--- src/rtl/mp3_stream_feeder_pkg.sv ---
// Shared types and default constants for the MP3 bitstream feeder.
package mp3_feeder_pkg;
  typedef enum logic [1:0] {PK_HI, PK_LO, PK_PAD, DONE} pk_state_t;

  localparam logic [7:0]  PAD_BYTE_DEF = 8'h00;
  localparam logic [15:0] PAD_WORD_DEF = 16'h0000;
endpackage

--- src/rtl/mp3_stream_feeder_if.sv ---
// Byte-stream input and decoder-side word port of the feeder.
interface mp3_stream_feeder_if #(parameter int DEPTH_LOG2 = 4);
  logic [7:0]        byte_data;
  logic              byte_valid;
  logic              byte_last;
  logic              byte_ready;
  logic              fifo_ren;
  logic [15:0]       fifo_datain;
  logic              fifo_empty;
  logic [DEPTH_LOG2:0] fifo_level;
  logic              stream_end;
  logic              underrun;

  modport slave (
    input  byte_data, byte_valid, byte_last, fifo_ren,
    output byte_ready, fifo_datain, fifo_empty, fifo_level, stream_end, underrun
  );

  modport master (
    output byte_data, byte_valid, byte_last, fifo_ren,
    input  byte_ready, fifo_datain, fifo_empty, fifo_level, stream_end, underrun
  );
endinterface

--- src/rtl/mp3_stream_feeder_fifo.sv ---
// Show-ahead FIFO: RAM of 2**DEPTH_LOG2 words plus one output register.
module sync_fwft_fifo #(
  parameter int              WIDTH      = 16,
  parameter int              DEPTH_LOG2 = 4,
  parameter logic [WIDTH-1:0] PAD_WORD  = '0
) (
  input  logic                  clk,
  input  logic                  rst_n,
  input  logic                  en,
  input  logic                  push,
  input  logic [WIDTH-1:0]      push_data,
  input  logic                  pop,
  output logic [WIDTH-1:0]      dout,
  output logic                  empty,
  output logic                  full,
  output logic                  mem_empty,
  output logic [DEPTH_LOG2:0]   level
);
  localparam int DEPTH = 1 << DEPTH_LOG2;
  localparam logic [DEPTH_LOG2:0] DEPTH_CNT = (DEPTH_LOG2+1)'(DEPTH);

  logic [WIDTH-1:0]      mem [DEPTH];
  logic [DEPTH_LOG2-1:0] wptr, rptr;
  logic [DEPTH_LOG2:0]   count;
  logic [WIDTH-1:0]      out_reg;
  logic                  out_valid;
  logic                  do_push, do_rd, do_pop;

  assign mem_empty = (count == '0);
  assign full      = (count == DEPTH_CNT);
  assign do_push   = en & push & ~full;
  assign do_rd     = en & pop & out_valid;
  // RAM head moves into the output register whenever that register is free or being consumed
  assign do_pop    = en & ~mem_empty & (~out_valid | do_rd);

  always_ff @(posedge clk) begin
    if (!rst_n) begin
      wptr      <= '0;
      rptr      <= '0;
      count     <= '0;
      out_reg   <= '0;
      out_valid <= 1'b0;
    end else begin
      if (do_push) wptr <= wptr + 1'b1;
      if (do_pop) begin
        out_reg   <= mem[rptr];
        rptr      <= rptr + 1'b1;
        out_valid <= 1'b1;
      end else if (do_rd) begin
        out_valid <= 1'b0;
      end
      case ({do_push, do_pop})
        2'b10:   count <= count + 1'b1;
        2'b01:   count <= count - 1'b1;
        default: count <= count;
      endcase
    end
  end

  always_ff @(posedge clk) begin
    if (do_push) mem[wptr] <= push_data;
  end

  assign dout  = out_valid ? out_reg : PAD_WORD;
  assign empty = ~out_valid;
  assign level = count + (DEPTH_LOG2+1)'(out_valid);
endmodule

--- src/rtl/mp3_stream_feeder.sv ---
// Packs a byte stream big-endian into 16-bit words and feeds the decoder FIFO port.
module mp3_stream_feeder
  import mp3_feeder_pkg::*;
#(
  parameter int          DEPTH_LOG2 = 4,
  parameter logic [7:0]  PAD_BYTE   = PAD_BYTE_DEF,
  parameter logic [15:0] PAD_WORD   = PAD_WORD_DEF
) (
  input  logic MASTER_CLOCK_I,
  input  logic global_rst_n,
  input  logic module_en,
  mp3_stream_feeder_if.slave bus
);
  pk_state_t   state, state_nx;
  logic [7:0]  hi;
  logic        eos_seen;
  logic        ready, accept, push;
  logic [15:0] push_data;
  logic        mem_full, mem_empty, out_empty;
  logic        underrun, stream_end;

  always_comb begin
    state_nx  = state;
    ready     = 1'b0;
    push      = 1'b0;
    push_data = {hi, bus.byte_data};
    case (state)
      PK_HI:  ready = module_en & ~eos_seen;
      PK_LO:  ready = module_en & ~mem_full;
      default: ready = 1'b0;
    endcase
    ready  = ready & global_rst_n;
    accept = bus.byte_valid & ready;
    case (state)
      PK_HI: if (accept) state_nx = bus.byte_last ? PK_PAD : PK_LO;
      PK_LO: if (accept) begin
        push     = 1'b1;
        state_nx = bus.byte_last ? DONE : PK_HI;
      end
      PK_PAD: begin
        push_data = {hi, PAD_BYTE};
        if (module_en & ~mem_full) begin
          push     = 1'b1;
          state_nx = DONE;
        end
      end
      default: state_nx = state;
    endcase
  end

  always_ff @(posedge MASTER_CLOCK_I) begin
    if (!global_rst_n) begin
      state      <= PK_HI;
      hi         <= '0;
      eos_seen   <= 1'b0;
      underrun   <= 1'b0;
      stream_end <= 1'b0;
    end else begin
      state <= state_nx;
      if (accept && state == PK_HI) hi <= bus.byte_data;
      if (accept && bus.byte_last) eos_seen <= 1'b1;
      if (module_en && bus.fifo_ren && out_empty) underrun <= 1'b1;
      if (state == DONE && mem_empty && out_empty) stream_end <= 1'b1;
    end
  end

  sync_fwft_fifo #(
    .WIDTH(16), .DEPTH_LOG2(DEPTH_LOG2), .PAD_WORD(PAD_WORD)
  ) u_fifo (
    .clk       (MASTER_CLOCK_I),
    .rst_n     (global_rst_n),
    .en        (module_en),
    .push      (push),
    .push_data (push_data),
    .pop       (bus.fifo_ren),
    .dout      (bus.fifo_datain),
    .empty     (out_empty),
    .full      (mem_full),
    .mem_empty (mem_empty),
    .level     (bus.fifo_level)
  );

  assign bus.byte_ready = ready;
  assign bus.fifo_empty = out_empty;
  assign bus.underrun   = underrun;
  assign bus.stream_end = stream_end;
endmodule

--- src/flat_wrapper.sv ---
// flat-port wrapper written by rule: the top's interface ports become plain ports
module mp3_stream_feeder_flat import mp3_feeder_pkg::*;
#(
  parameter int          DEPTH_LOG2 = 4,
  parameter logic [7:0]  PAD_BYTE   = PAD_BYTE_DEF,
  parameter logic [15:0] PAD_WORD   = PAD_WORD_DEF
)
  (MASTER_CLOCK_I, global_rst_n, module_en, bus_byte_data, bus_byte_valid, bus_byte_last, bus_fifo_ren, bus_byte_ready, bus_fifo_datain, bus_fifo_empty, bus_fifo_level, bus_stream_end, bus_underrun);
  mp3_stream_feeder_if #(.DEPTH_LOG2(DEPTH_LOG2)) bus_i ();
  input  logic MASTER_CLOCK_I;
  input  logic global_rst_n;
  input  logic module_en;
  input wire logic [$bits(bus_i.byte_data)-1:0] bus_byte_data;
  input wire logic [$bits(bus_i.byte_valid)-1:0] bus_byte_valid;
  input wire logic [$bits(bus_i.byte_last)-1:0] bus_byte_last;
  input wire logic [$bits(bus_i.fifo_ren)-1:0] bus_fifo_ren;
  output wire logic [$bits(bus_i.byte_ready)-1:0] bus_byte_ready;
  output wire logic [$bits(bus_i.fifo_datain)-1:0] bus_fifo_datain;
  output wire logic [$bits(bus_i.fifo_empty)-1:0] bus_fifo_empty;
  output wire logic [$bits(bus_i.fifo_level)-1:0] bus_fifo_level;
  output wire logic [$bits(bus_i.stream_end)-1:0] bus_stream_end;
  output wire logic [$bits(bus_i.underrun)-1:0] bus_underrun;
  assign bus_i.byte_data = bus_byte_data;
  assign bus_i.byte_valid = bus_byte_valid;
  assign bus_i.byte_last = bus_byte_last;
  assign bus_i.fifo_ren = bus_fifo_ren;
  assign bus_byte_ready = bus_i.byte_ready;
  assign bus_fifo_datain = bus_i.fifo_datain;
  assign bus_fifo_empty = bus_i.fifo_empty;
  assign bus_fifo_level = bus_i.fifo_level;
  assign bus_stream_end = bus_i.stream_end;
  assign bus_underrun = bus_i.underrun;
  mp3_stream_feeder #(.DEPTH_LOG2(DEPTH_LOG2), .PAD_BYTE(PAD_BYTE), .PAD_WORD(PAD_WORD)) u_core (.MASTER_CLOCK_I(MASTER_CLOCK_I), .global_rst_n(global_rst_n), .module_en(module_en), .bus(bus_i));
endmodule
--- config.mk ---
export PLATFORM = asap7
export DESIGN_NAME = mp3_stream_feeder_flat
export DESIGN_NICKNAME = d
export VERILOG_FILES = /design/src/rtl/mp3_stream_feeder_pkg.sv /design/src/rtl/mp3_stream_feeder_if.sv /design/src/rtl/mp3_stream_feeder_fifo.sv /design/src/rtl/mp3_stream_feeder.sv /design/src/flat_wrapper.sv
export SDC_FILE = /design/constraint.sdc
export NUM_CORES = 1
export LEC_CHECK = 0
export BUFFER_PORTS_ARGS = -buffer_cell BUFx2_ASAP7_75t_R
export CORE_UTILIZATION = 45
export CORNER = TC
export CTS_CLUSTER_SIZE = 20
export DETAILED_ROUTE_END_ITERATION = 6
export PLACE_DENSITY = 0.59
export SLEW_MARGIN = 5
export SYNTH_ARGS = -nofsm -noshare
export SYNTH_HDL_FRONTEND = slang
export SYNTH_SLANG_ARGS = --single-unit
--- constraint.sdc ---
# times in ps, capacitances in fF
create_clock -name MASTER_CLOCK_I -period 430 [get_ports MASTER_CLOCK_I]
set_input_delay 43 -clock MASTER_CLOCK_I [delete_from_list [all_inputs] [get_ports MASTER_CLOCK_I]]
set_output_delay 43 -clock MASTER_CLOCK_I [all_outputs]
set_load 5 [all_outputs]
==> run summary <==
The flow ran to the end, and the final reports show no timing, DRC or antenna violations. The post-CTS setup buffer count was 0. In the post-synthesis netlist, the biggest area contributors are DFFHQNx1_ASAP7_75t_R, AND2x2_ASAP7_75t_R, AO21x1_ASAP7_75t_R. The tools report the sequential cell area fraction in the yosys report as 42.9%. The final antenna-violating net count is 0. Dominant cell by count in the synthesized netlist: DFFHQNx1_ASAP7_75t_R. For the count of unresolved DRC violations after routing, the log shows 0. The floorplan has 78 rows. For the worst setup path, the data required time is 387 ps. The run gives 0 as the number of setup violations in the final report. Across the VDD grid, the largest voltage drop is 6.62 mV.

The ratio of total power to cell area was 10700 nW/um^2; the number of buffers created by CTS was 38. The peak fanout along the critical path works out to 23. Cells with a size suffix above 1 make up 36.6% of the layout. For the relative slew slack, the log shows 38.0%. The peak per-stage delay on the critical path is 56 ps.

The netlist uses 37 different library cells. Buffers placed on the I/O ports in this run total 38. The detailed-route wire length per cell came out at 2.72 um. Setup total negative slack on the finished layout was measured at 0 ps. The congestion estimate from routability-driven global placement came to 0.565.

The initial core utilization is 45.5%. The number of max-slew violations in the final report is 0, and the clock period minus final worst setup slack is 402 ps. The min-delay analysis places its worst path in the category input port to flop.

The logs give 12000 for the via count of the first global-routing pass and 299 for the TritonCTS sink count. Total number of yosys warnings: 1. The first global-routing pass estimated 6.95 mm of wire.

Measured along the x axis, the die boundary spans 23.2 um. The critical path contains buffers and inverters numbering 2 combined. Summed over all nets, the half-perimeter wirelength after detailed placement is 2.97 mm. The tools report the type of element capturing the critical path as a primary output. The kind of cell with the highest combined delay on the critical path is simple AND/OR/NAND/NOR gates. Number of flip-flops under the largest register name: 256. The leftover overflow at the end of global routing is 0.

The count of nets after finishing is 1553, and the mean instance size in the synthesized netlist is 0.133 um^2. Walking the worst path, the cells encountered are BUFx3 > OR3x1 > OR2x2 > NOR2x1 > XNOR2x2 > BUFx2. The cell sitting at the root of the clock tree is a BUFx4_ASAP7_75t_R. The synthesized design devotes to its leading area cell type 42.9% of total area.

Max-cap violations in this run came to 0. Among all flip-flop cells after synthesis, the most frequent one is DFFHQNx1_ASAP7_75t_R. The worst setup path is of the flop to primary output kind. Of the total synthesized cell area, the portion taken by full adders, half adders and majority gates is 0.201%. Area share of xor/xnor cells in the synthesized design: 0.631%.

TritonCTS built the clock tree. In the synthesized netlist the async set-or-reset flop fraction comes to 0%. After Yosys synthesis, and, or, nand and nor cells account for 23.1% of the synthesized area. 39 I/O pins were placed.

After synthesis, the most frequently instantiated cells are DFFHQNx1_ASAP7_75t_R, AND2x2_ASAP7_75t_R, AO21x1_ASAP7_75t_R. Synthesis inferred 299 register bits. The highest attainable clock frequency is 2.49 GHz, and the total leakage power is 219 nW. By area, the combinational part of the netlist is dominated by compound AO/OA/AOI/OAI gates.

The core region is 447 um^2. When the netlist entered floorplanning its net count stood at 1548. The die outline height came out at 23.2 um.

Global routing consumed, over all layers together, 10.4% of the routing resources. Summing every instance area after synthesis gives 203 um^2. The count of TritonRoute iterations in the first routing pass was 4. From synthesis to final layout, the design area changed by 5.31%. The deepest level of the CTS H-tree is 2, and the pin count of the biggest net entering global routing is 70. The clock tree buffer depth came out at 3.

The final critical path takes up 93.5% of the cycle. Aggregate routed wire length: 4.67 mm. The routed layout has 13400 vias. The final setup skew is 9.60 ps, and the antenna diode instance count is 0. The first routing iteration left 312 violations. Data on the critical path arrives at its endpoint at 359 ps.

The tools report the overall power after layout as 0.00229 W. The largest area contributor in the netlist is DFFHQNx1_ASAP7_75t_R. The startpoint kind of the worst setup timing path was a flop. Dividing the detail-routed via count by the number of cells gives 7.82.

Setup repair after global routing left no endpoint under its margin. The number of instances in the synthesized netlist was 1532; the clock insertion delay at the later pin of the skew report was 102 ps. After clock tree synthesis, the clock-pin slew on the worst setup and hold paths is 16 ps. The library cell contributing the largest single delay on the critical path was DFFHQNx1_ASAP7_75t_R. The number of hold violations in the final report came out at 0. The overall die area was 541 um^2; the share of the synthesized area in compound gates (AO/OA/AOI/OAI) was 26.4%. For the pin with the worst max-slew slack, the measured transition is 198 ps.
## worst paths after layout
check | start | endpoint | slack [ps] | cells past startpoint
min | global_rst_n | u_core.u_fifo.wptr[0] | 8 | 3
max reg2reg | u_core.u_fifo.count[3] | u_core.u_fifo.mem[1][15] | 50 | 7
min reg2reg | u_core.u_fifo.mem[6][10] | u_core.u_fifo.mem[6][10] | 51 | 1
max | u_core.u_fifo.out_valid | bus_fifo_level[4] | 28 | 6
## cell type report
type,instances,area [um^2]
clock buffer,61,8.50
clock inverter,3,0.248
fill,2219,233
inverter,71,3.15
multi-input combinational,1029,102
sequential,299,87.2
tap,156,4.55
timing repair buffer,98,8.15
## metrics by stage
step	hold WS [ps]	std cells	instance area (um^2)	util (%)	setup slack, ps
6_report	7.81	1717	214	47.9	28.1
3_5_place_dp	51.5	1630	204	45.5	55.4
2_1_floorplan	50.0	1532	203	-	28.6
3_3_place_gp	51.1	1630	204	45.5	57.0
4_1_cts	1.95	1717	214	47.9	21.1
5_1_grt	1.37	1717	214	47.9	10.4
## per-layer routing
| layer | vias up | track usage, % | wire [um] |
|---|---|---|---|
| M7 | - | 0 | 0 |
| M2 | 7551 | 26.3 | 2050 |
| M6 | 0 | 0 | 0 |
| M5 | 0 | 2.21 | 103 |
| M3 | 593 | 20.1 | 2170 |
| M1 | 5200 | - | - |
| M4 | 85 | 2.09 | 352 |
## placed cells by master (no fill, tap or decap), drive strengths merged, types with 2 or more instances in the layout
cell    netlist  final
AOI21       127    127
NOR2        102    102
AO221         9      9
OR3          14     14
XNOR2         7      7
OAI21         4      4
OA33          8      8
AND4         10     10
AND5          4      4
AOI211       12     12
DFFHQN      299    299
AO21        193    193
OA211        85     85
OR4          15     15
AO22         26     26
OR5           7      7
AND3         17     17
NAND2        88     88
FA            2      2
OA21         31     31
BUF         133    159
INV          71     74
AND2        241    241
OR2          22     22
## repair_timing
action / in CTS / in global routing
endpoints found under the hold margin: 13 / 0
gates resized for setup: 0 / 0
hold buffers: 23 / 0
## where the power goes
| group | internal (W) | switching (W) | leakage (nW) |
|---|---|---|---|
| clock | 0.000362 | 0.000297 | 11.2 |
| sequential | 0.000941 | 0.0000628 | 64.6 |
| combinational | 0.000307 | 0.000322 | 143 |
## worst register-to-register path, delay by kind of cell, from the launching register on
kind	cells	stage delay, ps
AO/OA/AOI/OAI	3	111
buffers and inverters	1	44
flip-flops	1	73
AND/OR/NAND/NOR	3	137
## logic make-up (layout without fill, tap and decap cells)
group | Yosys count | count (layout)
AO/OA/AOI/OAI | 497 | 497
buffers and inverters | 204 | 233
adder cells (fa/ha/maj) | 2 | 2
AND/OR/NAND/NOR | 522 | 522
flip-flops | 299 | 299
XOR/XNOR | 8 | 8
Note: power is estimated with default switching activity, not from simulation.
